$ cat src/rtl/uart_rx_fifo.sv
// uart_rx_fifo -- 16x-oversampled UART receiver feeding a first-word-fall-through
// byte FIFO.
//
// Optional feature: define UART_RX_PARITY_EN for 8E1 framing with an
// even-parity check. When it is left undefined the frame is 8N1 and
// parity_err is tied low.
//
// Ports
//   clk_50_clk   in   fabric clock; every register is on its rising edge
//   reset_reset  in   synchronous, active-high reset
//   rx_in        in   asynchronous serial line, idles high
//   rx_data      out  head-of-FIFO byte; 0 while the FIFO is empty
//   rx_valid     out  FIFO non-empty
//   rx_ready     in   consumer accept; rx_valid & rx_ready pops one byte
//   fifo_count   out  bytes held, 0..FIFO_DEPTH
//   frame_err    out  1-cycle pulse: stop bit sampled low
//   overrun      out  1-cycle pulse: byte dropped because the FIFO was full
//   parity_err   out  1-cycle pulse: parity mismatch (8E1 build only)
module uart_rx_fifo #(
  parameter int CLK_HZ     = 50000000,
  parameter int BAUD       = 115200,
  parameter int FIFO_DEPTH = 16
) (
  input  logic                          clk_50_clk,
  input  logic                          reset_reset,
  input  logic                          rx_in,
  output logic [7:0]                    rx_data,
  output logic                          rx_valid,
  input  logic                          rx_ready,
  output logic [$clog2(FIFO_DEPTH):0]   fifo_count,
  output logic                          frame_err,
  output logic                          overrun,
  output logic                          parity_err
);

  localparam int DIV = CLK_HZ / (16 * BAUD);
  localparam int DW  = (DIV > 1) ? $clog2(DIV) : 1;
  localparam int AW  = $clog2(FIFO_DEPTH);

`ifdef UART_RX_PARITY_EN
  typedef enum logic [2:0] {IDLE, START, DATA, PARITY, STOP, WAIT_HIGH} state_t;
`else
  typedef enum logic [2:0] {IDLE, START, DATA, STOP, WAIT_HIGH} state_t;
`endif

  state_t          state, state_n;
  logic            s1, s2, s_prev;   // synchronizer plus one flop for edge detect
  logic [DW-1:0]   div_cnt;
  logic [3:0]      tick_cnt;         // ticks within the current bit
  logic [2:0]      bit_cnt;
  logic [7:0]      shreg;
  logic            tick, samp;
  logic            push_req, fe_raw, pe_raw;
`ifdef UART_RX_PARITY_EN
  logic            par_bad;
`endif

  // FIFO
  logic [7:0]      mem [FIFO_DEPTH];
  logic [AW-1:0]   wr_ptr, rd_ptr;
  logic            full, pop, push_ok;

  assign tick = (div_cnt == DW'(DIV - 1));
  // Start bit is checked half a bit in; every later bit is 16 ticks further on.
  assign samp = tick && (tick_cnt == ((state == START) ? 4'd7 : 4'd15));

  always_comb begin
    state_n  = state;
    push_req = 1'b0;
    fe_raw   = 1'b0;
    pe_raw   = 1'b0;
    case (state)
      IDLE:      if (s_prev && !s2) state_n = START;
      START:     if (samp) state_n = s2 ? IDLE : DATA;
`ifdef UART_RX_PARITY_EN
      DATA:      if (samp && bit_cnt == 3'd7) state_n = PARITY;
      PARITY: begin
        if (samp) begin
          pe_raw  = (s2 != ^shreg);
          state_n = STOP;
        end
      end
`else
      DATA:      if (samp && bit_cnt == 3'd7) state_n = STOP;
`endif
      STOP: begin
        if (samp) begin
          if (s2) begin
`ifdef UART_RX_PARITY_EN
            push_req = !par_bad;
`else
            push_req = 1'b1;
`endif
            state_n  = IDLE;
          end else begin
            fe_raw  = 1'b1;
            state_n = WAIT_HIGH;
          end
        end
      end
      WAIT_HIGH: if (s2) state_n = IDLE;
      default:   state_n = IDLE;
    endcase
  end

  always_ff @(posedge clk_50_clk) begin
    if (reset_reset) begin
      s1       <= 1'b1;
      s2       <= 1'b1;
      s_prev   <= 1'b1;
      state    <= IDLE;
      div_cnt  <= '0;
      tick_cnt <= '0;
      bit_cnt  <= '0;
      shreg    <= '0;
`ifdef UART_RX_PARITY_EN
      par_bad  <= 1'b0;
`endif
    end else begin
      s1     <= rx_in;
      s2     <= s1;
      s_prev <= s2;
      state  <= state_n;
      if (state == IDLE) begin
        // Holding counters at 0 here aligns bit timing to the detected edge.
        div_cnt  <= '0;
        tick_cnt <= '0;
        bit_cnt  <= '0;
`ifdef UART_RX_PARITY_EN
        par_bad  <= 1'b0;
`endif
      end else begin
        div_cnt <= tick ? '0 : div_cnt + 1'b1;
        if (tick) tick_cnt <= (state == START && samp) ? 4'd0 : tick_cnt + 4'd1;
        if (state == DATA && samp) begin
          shreg   <= {s2, shreg[7:1]};
          bit_cnt <= bit_cnt + 3'd1;
        end
`ifdef UART_RX_PARITY_EN
        if (state == PARITY && samp) par_bad <= pe_raw;
`endif
      end
    end
  end

  // Flags are gated so nothing pulses in a reset cycle.
  assign frame_err = fe_raw & ~reset_reset;
`ifdef UART_RX_PARITY_EN
  assign parity_err = pe_raw & ~reset_reset;
`else
  assign parity_err = 1'b0;
`endif

  assign full     = (fifo_count == (AW+1)'(FIFO_DEPTH));
  assign rx_valid = (fifo_count != '0);
  assign pop      = rx_valid & rx_ready;
  // A pop in the same cycle frees the slot, so a full FIFO still accepts.
  assign push_ok  = push_req & ~reset_reset & (~full | pop);
  assign overrun  = push_req & ~reset_reset & full & ~pop;
  assign rx_data  = rx_valid ? mem[rd_ptr] : 8'h00;

  always_ff @(posedge clk_50_clk) begin
    if (push_ok) mem[wr_ptr] <= shreg;
  end

  always_ff @(posedge clk_50_clk) begin
    if (reset_reset) begin
      wr_ptr     <= '0;
      rd_ptr     <= '0;
      fifo_count <= '0;
    end else begin
      if (push_ok) wr_ptr <= wr_ptr + 1'b1;
      if (pop)     rd_ptr <= rd_ptr + 1'b1;
      case ({push_ok, pop})
        2'b10:   fifo_count <= fifo_count + 1'b1;
        2'b01:   fifo_count <= fifo_count - 1'b1;
        default: fifo_count <= fifo_count;
      endcase
    end
  end

endmodule

$ cat config.mk
export PLATFORM = ihp-sg13g2
export DESIGN_NAME = uart_rx_fifo
export DESIGN_NICKNAME = d
export VERILOG_FILES = /design/src/rtl/uart_rx_fifo.sv
export SDC_FILE = /design/constraint.sdc
export NUM_CORES = 1
export LEC_CHECK = 0
export ABC_CLOCK_PERIOD_IN_PS = 4000
export BUFFER_PORTS_ARGS = -buffer_cell sg13g2_buf_2
export CAP_MARGIN = 20
export CORE_UTILIZATION = 55
export CTS_BUF_LIST = sg13g2_buf_4
export DETAILED_ROUTE_END_ITERATION = 6
export PLACE_DENSITY = 0.73
export RECOVER_POWER = 100
export SLEW_MARGIN = 20
export SYNTH_ARGS = -nofsm -noshare
export SYNTH_HDL_FRONTEND = slang
export SYNTH_SLANG_ARGS = --single-unit
$ cat constraint.sdc
create_clock -name clk_50_clk -period 4 [get_ports clk_50_clk]
set_input_delay 1 -clock clk_50_clk [delete_from_list [all_inputs] [get_ports clk_50_clk]]
set_output_delay 1 -clock clk_50_clk [all_outputs]
set_load 0.02 [all_outputs]
**Word-level counts from Yosys, hierarchy flattened**

Memories as Yosys holds them, arrays and structs flattened. A register that Yosys moved wholly into a read port is not among the register bits.
Cells that the tools add are included.
W data, S select, Z words.

- Add/subtract/negate cells: 7
- Equal/unequal tests: 15
- Mux-type cells: 22
- Bitwise operators: 11
- Reductions and logical operators: 13

Operator list:

| kind | number |
|---|---|
| $mux W3 | 6 |
| $mux W4 | 4 |
| $pmux W3 S5 | 1 |
| $add A4 B1 Y4 const B | 3 |
| $add A5 B1 Y5 const B | 2 |
| $eq A5 B5 Y1 const B | 2 |
| $ne A2 B2 Y1 const B | 5 |
| $pmux W5 S2 | 1 |
| $mux W1 | 8 |
| $mux W8 | 1 |
| $and A1 B1 Y1 | 6 |
| $eq A3 B2 Y1 const B | 2 |
| $eq A3 B3 Y1 const B | 2 |
| $logic_and A1 B1 Y1 | 5 |
| $reduce_and A5 Y1 | 1 |
| $reduce_bool A5 Y1 | 1 |
| $sub A5 B1 Y5 const B | 1 |
| $eq A4 B4 Y1 | 1 |
| $not A1 Y1 | 4 |
| $add A3 B1 Y3 const B | 1 |
| $eq A3 B1 Y1 const B | 1 |
| $logic_not A3 Y1 | 1 |
| $reduce_or A3 Y1 | 1 |
| $eq A2 B1 Y1 const B | 1 |
| other kinds (7) | 7 |

- Bits in registers: 39
- Memory bits (writable): 128
- Input bits: 4
- Output and inout bits: 17
- Logic and storage cells: 80
- Memories kept: 1

Memory list:

| name | words | width | rd ports | clocked after memory_dff | wr ports | line | text |
|---|---|---|---|---|---|---|---|
| mem | 16 | 8 | 1 | 1 | 1 | 59 | `logic [7:0] mem [FIFO_DEPTH];` |

**Depth between registers and ports, before layout**

Gate-level depths: netlist of the first run.

- Word-level depth: 10
- Depth in mapped cells: 9
- Gate-level depth less buffers: 5

**Worst setup path after synthesis of the first run**

Ideal clock, no wire load.

- Kind: input to output
- Start: in rx_ready
- End: out overrun
- Arrival: 1.482 ns
- Data required time: 3.000 ns
- Path slack: 1.518 ns
- Stages on the path: 4
- Buffers on the path: 1
- Cells stage by stage: inv_1 -> nand3_1 -> buf_1 -> nor3_1

- Cells in the longest elaborated chain, start to end: 3

Ends and longest elaborated chain:

| element | line | text |
|---|---|---|
| start: declaration | 29 | `input logic rx_ready,` |
| $and A1 B1 Y1 | 156 | `assign pop = rx_valid & rx_ready;` |
| $not A1 Y1 | 159 | `assign overrun = push_req & ~reset_reset & full & ~pop;` |
| $and A1 B1 Y1 | 159 |  |
| end: declaration | 32 | `output logic overrun,` |

Every way passes these cells.

==> run metrics, run 1 <==
initial drt markers=155; Tightest Hold Check Type=reg2reg; critical path endpoint=rx_data[4]; DRC=0; fin crit share=79.8%; nets@finish=838; Slew HR=71.3%; GP Congestion=0.470; pwr dens=205 nW/um^2; initial antenna violation count=0; CTS tree=built; Post-CTS Resized=0; ys flop type=dfrbpq_1; CP max stage delay=0.41 ns; post-DP HPWL=16900 um; peak supply drop=1.84 mV; Layout Area Growth over Synthesis=12.6%; max-fanout violation count=1; Syn Std Cell Area=14800 um^2; Die Wd=199 um; f_max=0.313 GHz; via count=4973; tapcell count=0; Placed Cells=783; Cells after Synth=615; total power=3420 uW; RR Endpoint=mem[15][6]; Core ar.=26600 um^2; fin crit period=3.19 ns; vias per cell=5.90; Post-Syn Area per Cell=24.1 um^2; largest net degree at the start of global routing=17; die area=39600 um^2; RSZ-0062 raised after global routing=false; Vert. Die Dim=199 um; Worst setup SP type=register; Critical Path AT=2.19 ns; Synth Register Bits=171; antenna cells=0; final instance area=16700 um^2; final hold violations=0; proportion of layout cells with a drive suffix above 1=6.64%; Finished Layout Cells=843; Root Driver=buf_4; dpl ws=1.13 ns; vias in the first global route=5323; number of synthesis warnings=1; Slowest cell on crit path=dfrbpq_1; row cnt=43; Starting Density=55.7%; ANT nets after route=0; Lkg Pwr=0.700 uW; clock buffer depth=3; R2R cell count=6; Max FO, Critical Path=8; clk sinks=171; critical path required time=3.00 ns; Inserted Clock Buffers=49; max cap viols=0; drt pass-1 iters=6; all-layer global routing usage=8.14%; critical path class=reg2out; Post-Route Skew=0.0130 ns; status=complete, but fails checks; WL per Instance=27.6 um; CP Cell Sequence=buf_1, buf_1, mux4_1, mux4_1, and2_1, buf_1; Reg clk slew, reported paths=0.05 ns; Slew @ Worst Pin=0.720 ns; dpl cell area=16000 um^2; final wirelength=23200 um; post-synthesis cell type count=36; first-pass GRT wire length=36700 um; final setup margin=0.809 ns; R2R Path Start=div_cnt[2]; number of buffers added on ports=19; crit end category=output pin; R2R setup slack=1.53 ns; failing checks=max-fanout violations; Ports=21; setup bufs post-CTS=0; Slew Viols, Final=0; Final setup viols=0; Skew-Pair Late Insertion Delay=0.40 ns; total global routing overflow=0; hold-fix buffers at CTS=0; H-tree Lvls=5; setup_tns=0 ns; CP dominant cell by count=buf_1; Seq/Total Area, Yosys=56.6%
## metrics by stage
step,hold slack [ns],utilization [%]
4_1_cts,0.299,62.9
3_3_place_gp,0.272,60.0
6_report,0.298,62.7
5_1_grt,0.313,62.7
3_5_place_dp,0.281,60.0
2_1_floorplan,0.266,-
## synth_stat cells (5+ instances only)
master | count | area share (%)
nand4_1 | 5 | 0.37
xor2_1 | 9 | 0.88
nor2_1 | 34 | 1.7
nand2_1 | 34 | 1.7
buf_2 | 9 | 0.55
mux4_1 | 40 | 10
mux2_1 | 133 | 16
nor3_1 | 7 | 0.43
o21ai_1 | 11 | 0.67
nand3_1 | 8 | 0.49
xnor2_1 | 5 | 0.49
inv_1 | 11 | 0.40
and2_1 | 9 | 0.55
buf_1 | 44 | 2.2
nor2b_1 | 6 | 0.37
a21oi_1 | 21 | 1.3
dfrbpq_1 | 171 | 57
or2_1 | 7 | 0.43
nor2_2 | 5 | 0.37
buf_4 | 6 | 0.59
nand2b_1 | 7 | 0.43
## final cells by class
| type | count | area (um^2) |
|---|---|---|
| multi-input combinational | 370 | 5790 |
| clock buffer | 49 | 711 |
| timing repair buffer | 59 | 435 |
| sequential | 171 | 8380 |
| clock inverter | 11 | 59.9 |
| inverter | 11 | 59.9 |
| tie | 172 | 1250 |
| fill | 1278 | 9930 |
## cell families after synthesis
family | share of synthesized area, %
muxes | 26.6
DFF | 56.6
and+or+nand+nor | 8.84
buffers and inverters | 4.02
AOI/OAI and AO/OA | 2.53
xor gates and xnor gates | 1.37
other | 0.0980
## placed cells by master (no fill, tap or decap), types with 3 or more instances in the layout
cell type / netlist / routed
or2_1: 7 / 7
nor4_1: 2 / 3
and4_1: 3 / 3
a21oi_1: 21 / 21
xor2_1: 9 / 9
tiehi: 1 / 171
nand3_1: 8 / 8
o21ai_1: 11 / 11
a22oi_1: 3 / 3
buf_2: 9 / 4
nand2_1: 34 / 34
buf_1: 44 / 55
mux2_1: 133 / 133
inv_1: 11 / 22
nor3_1: 7 / 7
xnor2_1: 5 / 5
nor2b_1: 6 / 6
a21o_1: 3 / 3
and2_1: 9 / 9
buf_4: 6 / 49
nand2b_1: 7 / 9
nor2_1: 34 / 39
dfrbpq_1: 171 / 171
nand3b_1: 4 / 4
or4_1: 3 / 3
mux4_1: 40 / 40
nand4_1: 5 / 5
or3_1: 3 / 3
## critical path: cells and delay by family (launching register included)
kind                   cells  cell delay (ns)
multiplexers               2             0.55
flip-flops                 1             0.41
AND/OR/NAND/NOR            1             0.09
buffers and inverters      3             0.75
## layer usage
| layer | vias up | GRT usage [%] | routed length, um |
|---|---|---|---|
| Metal1 | 2631 | - | - |
| Metal4 | 2 | 0.112 | 361 |
| Metal5 | - | 0 | 2 |
| Metal2 | 2265 | 20.6 | 12800 |
| Metal3 | 75 | 12.7 | 10100 |
## state kept, by name, indices dropped and copies added (netlist names), 3 cells and up, named ones only
signal and cells:
rd_ptr 4, bit_cnt 3, shreg 8, tick_cnt 4
wr_ptr 4, state 3, div_cnt 5, mem 128
fifo_count 5
## worst min-delay path by stage
stage,start,endpoint,cells after the start
global route,s1,s2,1
detailed placement,s1,s2,1
floorplan,s1,s2,1
finish,s1,s2,1
global placement,s1,s2,1
CTS,s1,s2,1
## power by group
part	switching, uW	internal, uW
registers	19.7	2330
logic	101	90.5
clock network	421	456
(Power assumes the default switching activity.)
==> run 2: changes to the inputs <==
--- a/config.mk
+++ b/config.mk
@@ -5,13 +5,14 @@
 export SDC_FILE = /design/constraint.sdc
 export NUM_CORES = 1
 export LEC_CHECK = 0
-export ABC_CLOCK_PERIOD_IN_PS = 4000
+export ABC_AREA = 1
+export ABC_CLOCK_PERIOD_IN_PS = 2600
 export BUFFER_PORTS_ARGS = -buffer_cell sg13g2_buf_2
 export CAP_MARGIN = 20
 export CORE_UTILIZATION = 55
 export CTS_BUF_LIST = sg13g2_buf_4
 export DETAILED_ROUTE_END_ITERATION = 6
-export PLACE_DENSITY = 0.73
+export PLACE_DENSITY = 0.76
 export RECOVER_POWER = 100
 export SLEW_MARGIN = 20
 export SYNTH_ARGS = -nofsm -noshare
==> constraint.sdc (replaced) <==
create_clock -name clk_50_clk -period 2.6 [get_ports clk_50_clk]
set_input_delay 0.65 -clock clk_50_clk [delete_from_list [all_inputs] [get_ports clk_50_clk]]
set_output_delay 0.65 -clock clk_50_clk [all_outputs]
set_load 0.02 [all_outputs]
==> run 2 against run 1 <==
Compared with the run above:
- the run still ends with max-fanout violations unresolved
- setup slack lost 0.64 ns
- power grew 78%
- clock power grew 55%
- non-clock buffer count grew 50
- die area grew 0.29%
==> run metrics, run 2 <==
Tightest Hold Check Type=reg2reg; failing checks=max-fanout violations; post-synthesis cell type count=26 (-28%); Slew Viols, Final=0 (unchanged); Starting Density=55.9% (+0.20 points); largest cells by area after synthesis=dfrbpq_1 56%, o21ai_1 13%, nand2_1 7.9%; internal power=4710 uW (+64%); area leader, netlist=dfrbpq_1; RR Endpoint=mem[14][5]; CP Cell Sequence=inv_1, buf_2, buf_1, o21ai_1, a21oi_1, o21ai_1, nand3_1, a21oi_1, buf_2; first-pass GRT wire length=42800 um (+17%); critical path class=reg2out; Seq/Total Area, Yosys=56.4% (-0.20 points); worst hold stages=1 (unchanged); most common cell after layout, fill and taps aside=o21ai_1; final hold violations=0 (unchanged); hold path startpoint=div_cnt[0]; fin crit period=2.43 ns; tapcell count=0 (unchanged); setup bufs post-CTS=0 (unchanged); clk sinks=171 (unchanged); synth cell count leaders=210 x o21ai_1, 171 x dfrbpq_1, 161 x nand2_1, 99 x a21oi_1, 85 x inv_1; crit end category=output pin; Skew-Pair Late Insertion Delay=0.40 ns (about the same); max cap viols=0 (unchanged); Cells after Synth=930 (+51%); Max FO, Critical Path=8 (unchanged); Worst setup SP type=register; ANT nets after route=0 (unchanged); CP delay by family, top=buffers and inverters; Final setup viols=0 (unchanged); Root Driver=buf_4; vias in the first global route=6744 (+27%); total global routing overflow=0 (unchanged); total power=6080 uW (+78%); via count=6885 (+38%); clock share of power=22.4% (-3.3 points); Lkg Pwr=0.652 uW (-6.8%); final wirelength=27200 um (+17%); Regs by FF count=mem: 128 flops, shreg: 8 flops; hold-fix buffers at CTS=0 (unchanged); most frequent cells in the layout=210 x o21ai_1, 176 x nand2_1, 171 x dfrbpq_1, 171 x tiehi, 99 x a21oi_1; antenna cells=0 (unchanged); Ports=21 (unchanged); max reg flops=128 (unchanged); RSZ-0062 raised after global routing=false; clock buffer depth=3 (unchanged); Layout Area Growth over Synthesis=15.0%; WL per Instance=22.4 um (-19%); initial antenna violation count=0 (unchanged); post-DP HPWL=20700 um (+23%); number of synthesis warnings=1 (unchanged); initial drt markers=434 (+180%); max-fanout violation count=1 (unchanged); nets@finish=1209 (+44%); critical path required time=1.95 ns (-1.05 ns); H-tree Lvls=5 (unchanged); largest net degree at the start of global routing=17 (unchanged); R2R Path Start=div_cnt[1]; Reg power frac=60.9% (-7.8 points); fill count=1395 (+9.2%); all-layer global routing usage=9.40% (+1.3 points); Post-Route Skew=0.0160 ns (+0.00302 ns); Comb power frac=16.8% (+11 points); number of buffers added on ports=19 (unchanged); setup_tns=0 ns (unchanged); Inserted Clock Buffers=49 (unchanged); Core ar.=26600 um^2 (unchanged); Slew HR=87.7% (+16 points); peak supply drop=7.00 mV (+280%); drt pass-1 iters=4 (-2); f_max=0.411 GHz; Syn Std Cell Area=14900 um^2 (+0.36%); status=complete, but fails checks; Critical Path AT=1.78 ns (-0.41 ns); pwr dens=356 nW/um^2 (+74%); vias per cell=5.67 (-3.9%); die area=39800 um^2 (+0.29%); Switch Pwr=1370 uW (+150%); CTS tree=built; R2R cell count=10 (+4); most flop-heavy register=mem; Slowest cell on crit path=dfrbpq_1; proportion of layout cells with a drive suffix above 1=6.59% (-0.053 points); row cnt=43 (unchanged); Synth Register Bits=171 (unchanged); Synth top area share=56.4% (-0.20 points); Min-Delay Endpoint=div_cnt[0]; Slew @ Worst Pin=0.309 ns (-0.410 ns); sw frac=22.6% (+6.7 points); Post-CTS Resized=0 (unchanged); GP Congestion=0.479 (+1.9%); R2R setup slack=0.34 ns (-1.19 ns); Vert. Die Dim=199 um (+0.15%); fin crit share=93.6%; Reg clk slew, reported paths=0.04 ns (about the same); CP bufs+invs=4 (+1); Die Wd=199 um (+0.15%); most frequent cell after synthesis=o21ai_1; Post-Syn Area per Cell=16.0 um^2 (-34%); DRC=0 (unchanged); ys flop type=dfrbpq_1; CP max stage delay=0.19 ns (-0.22 ns)
-- run 2: worst max path at each step --
stage / start / endpoint / slack (ns) / depth (start not counted)
detailed placement: register / rx_data[7] / 0.46 / 10
global placement: register / rx_data[2] / 0.48 / 9
finish: register / rx_data[7] / 0.17 / 9
global route: register / rx_data[7] / 0.01 / 9
CTS: register / rx_data[7] / 0.02 / 10
floorplan: reset_reset / frame_err / 0.71 / 5
-- run 2: cell families (layout without fill, tap and decap cells) --
family	count (synthesis)	after routing	synth area share, %
AND/OR/NAND/NOR	269	269	14.8
XOR/XNOR	3	3	0.293
flip-flops	171	171	56.4
AO/OA/AOI/OAI	343	343	21.8
other	2	172	0.0976
buffers and inverters	142	256	6.68
-- run 2: stage by stage --
| step | util (%) | cell area (um^2) | std cells | worst slack, ns | hold WS (ns) |
|---|---|---|---|---|---|
| 5_1_grt | 64.2 | 17100 | 1214 | 0.0120 | 0.304 |
| 4_1_cts | 64.6 | 17200 | 1214 | 0.0177 | 0.295 |
| 3_3_place_gp | 61.7 | 16400 | 1154 | 0.482 | 0.257 |
| 2_1_floorplan | - | 16100 | 1100 | 0.713 | 0.253 |
| 3_5_place_dp | 61.7 | 16400 | 1154 | 0.459 | 0.259 |
| 6_report | 64.2 | 17100 | 1214 | 0.166 | 0.286 |
-- run 2: final cells by class --
class,count,area [um^2],area share (%)
clock buffer,49,711,4.16
clock inverter,11,59.9,0.350
inverter,87,477,2.79
multi-input combinational,615,5390,31.5
sequential,171,8380,49.0
tie,172,1250,7.30
timing repair buffer,109,829,4.85
-- run 2: metal layers --
layer,wire [um],GRT usage (%),vias to the layer above
Metal4,1470,0.167,0
Metal2,13800,23.5,3072
Metal5,0,0,-
Metal1,-,-,3619
Metal3,12000,14.8,194
-- run 2: power by group through the flow --
stage / logic [uW] / registers (uW) / clock network, uW
2_1_floorplan: 707 / 3740 / 0
3_3_place_gp: 1010 / 3750 / 0
3_5_place_dp: 1030 / 3750 / 0
4_1_cts: 1030 / 3700 / 1370
5_1_grt: 1150 / 3710 / 1490
6_report: 1020 / 3700 / 1360
==> run 3: changes to the inputs <==
--- a/config.mk
+++ b/config.mk
@@ -9,6 +9,7 @@
 export ABC_CLOCK_PERIOD_IN_PS = 2600
 export BUFFER_PORTS_ARGS = -buffer_cell sg13g2_buf_2
 export CAP_MARGIN = 20
+export CORE_ASPECT_RATIO = 0.7
 export CORE_UTILIZATION = 55
 export CTS_BUF_LIST = sg13g2_buf_4
 export DETAILED_ROUTE_END_ITERATION = 6
==> run 3 against run 2 <==
Compared with the run above:
- the run still ends with max-fanout violations unresolved
- clock power about the same
- hold slack better by 0.0069 ns
- global-route usage up 0.10 points
- routed wire length up 2.5%
- power about the same
- critical path depth unchanged
- first-iteration DRC count down 35%
- cell area up 0.29%
- via count down 0.84%
- clock-buffer cell count unchanged
- clock skew down 0.0048 ns
- register-to-register slack about the same
==> run metrics, run 3 (synthesized netlist as in run 2, its figures left out) <==
status=complete, but fails checks; failing checks=max-fanout violations; number of buffers added on ports=19 (unchanged); peak supply drop=10.8 mV (+55%); all-layer global routing usage=9.50% (+0.10 points); Min-Delay Endpoint=mem[7][7]; R2R cell count=12 (+2); Skew-Pair Late Insertion Delay=0.40 ns (about the same); pwr dens=355 nW/um^2 (-0.31%); wl on Metal2=13300 um (-3.3%); Slew Viols, Final=0 (unchanged); via count=6827 (-0.84%); dpl cell area=16500 um^2 (+0.24%); WL Metal3=13700 um (+14%); sw frac=22.6% (+0.036 points); total power=6080 uW (about the same); setup_tns=0 ns (unchanged); Comb power frac=16.8% (about the same); Inserted Clock Buffers=49 (unchanged); fin crit period=2.44 ns (+0.00510 ns); Root Driver=buf_4; Reg power frac=60.7% (-0.2 points); total global routing overflow=0 (unchanged); die area=39900 um^2 (+0.46%); max cap viols=0 (unchanged); f_max=0.410 GHz (-0.21%); Worst setup SP type=register; antenna cells=0 (unchanged); H-tree Lvls=5 (unchanged); final hold violations=0 (unchanged); final instance area=17100 um^2 (+0.29%); WL per Instance=22.9 um (+2.3%); Ports=21 (unchanged); Max FO, Critical Path=8 (unchanged); Critical Path AT=1.79 ns (about the same); critical path required time=1.95 ns (about the same); largest net degree at the start of global routing=17 (unchanged); Switch Pwr=1380 uW (+0.13%); Lkg Pwr=0.648 uW (-0.70%); Starting Density=55.8% (-0.095 points); initial antenna violation count=0 (unchanged); R2R setup slack=0.34 ns (about the same); max reg flops=128 (unchanged); initial drt markers=283 (-35%); critical path class=reg2out; hold path startpoint=mem[7][7]; proportion of layout cells with a drive suffix above 1=6.24% (-0.34 points); Slew HR=83.2% (-4.5 points); clk sinks=171 (unchanged); dpl ws=0.525 ns (+0.0663 ns); row cnt=36 (-16%); Slew @ Worst Pin=0.422 ns (+0.112 ns); crit end category=output pin; internal power=4700 uW (about the same); Tightest Hold Check Type=reg2reg; Finished Layout Cells=1217 (+0.25%); RR Endpoint=mem[8][4]; tapcell count=0 (unchanged); Regs by FF count=mem: 128 flops, shreg: 8 flops; RSZ-0062 raised after global routing=false; R2R Path Start=div_cnt[3]; setup bufs post-CTS=0 (unchanged); fin crit share=93.8% (+0.20 points); Layout Area Growth over Synthesis=15.3%; Metal4 wire length=912 um (-38%); vias per cell=5.61 (-1.1%); most common cell after layout, fill and taps aside=o21ai_1; final wirelength=27900 um (+2.5%); Post-Route Skew=0.0112 ns (-0.00478 ns); GP Congestion=0.441 (-8.0%); Core ar.=26600 um^2 (+0.17%); clock buffer depth=3 (unchanged); Reg clk slew, reported paths=0.05 ns (about the same); worst hold stages=2 (+1); drt pass-1 iters=5 (+1); final setup margin=0.161 ns (-0.00510 ns); vias in the first global route=6890 (+2.2%); Vert. Die Dim=173 um (-13%); Placed Cells=1157 (+0.26%); max-fanout violation count=1 (unchanged); fill count=1417 (+1.6%); clock share of power=22.5% (about the same); most frequent cells in the layout=210 x o21ai_1, 176 x nand2_1, 171 x dfrbpq_1, 171 x tiehi; ANT nets after route=0 (unchanged); Final setup viols=0 (unchanged); CTS tree=built; post-DP HPWL=21300 um (+2.9%); nets@finish=1212 (+0.25%); DRC=0 (unchanged); first-pass GRT wire length=43600 um (+1.9%); Die Wd=231 um (+16%); most flop-heavy register=mem
-- run 3: cell type report --
cell class,count,area (um^2),share of cell area [%]
inverters,87,483,2.82
multi-input cells,615,5410,31.6
repair buffers,112,851,4.97
clock buffers,49,711,4.15
clock inverters,11,59.9,0.349
tie cells,172,1250,7.28
flip-flops and latches,171,8380,48.9
-- run 3: how the worst max path moves through the flow --
stage / startpoint / endpoint / slack (ns) / cells after the start
after floorplan: reset_reset / frame_err / 0.71 / 5
after global placement: register / rx_data[2] / 0.55 / 10
after detailed placement: reset_reset / mem[1][7] / 0.53 / 11
after CTS: register / rx_data[3] / 0.06 / 9
after global routing: register / rx_data[2] / 0.01 / 10
final: register / rx_data[5] / 0.16 / 9
-- run 3: worst max-delay path, stage by stage, from the launching register on --
cell and delay [ns]:
dfrbpq_1 0.27, buf_2 0.16, buf_1 0.16, buf_2 0.15, a21o_1 0.12, a21oi_1 0.04
o21ai_1 0.13, nand3_1 0.11, a21oi_1 0.11, buf_1 0.15
-- run 3: what timing repair did --
item | in CTS | in global routing
hold buffers | 0 | 0
gates resized for setup | 0 | 7
endpoints found under the setup margin | 0 | 8
hold endpoints to repair | 0 | 0
-- run 3: metal layers --
metal / global-route usage, % / part of all wire, % / up-vias
Metal2: 21.7 / 48 / 3051
Metal4: 0.160 / 3.3 / 0
Metal5: 0 / 0 / -
Metal1: - / - / 3633
Metal3: 16.8 / 49 / 143
-- run 3: power groups by stage --
stage          Clock [uW]  Combinational, uW  Sequential (uW)
2_1_floorplan           0                707             3740
5_1_grt              1490               1130             3700
3_3_place_gp            0               1010             3740
6_report             1370               1020             3690
3_5_place_dp            0               1030             3740
4_1_cts              1370               1030             3690
-- run 3: stage by stage --
step	hold WS, ns	util, %
6_report	0.293	64.3
5_1_grt	0.301	64.3
4_1_cts	0.294	64.6
3_5_place_dp	0.282	61.7
3_3_place_gp	0.271	61.7
2_1_floorplan	0.253	-
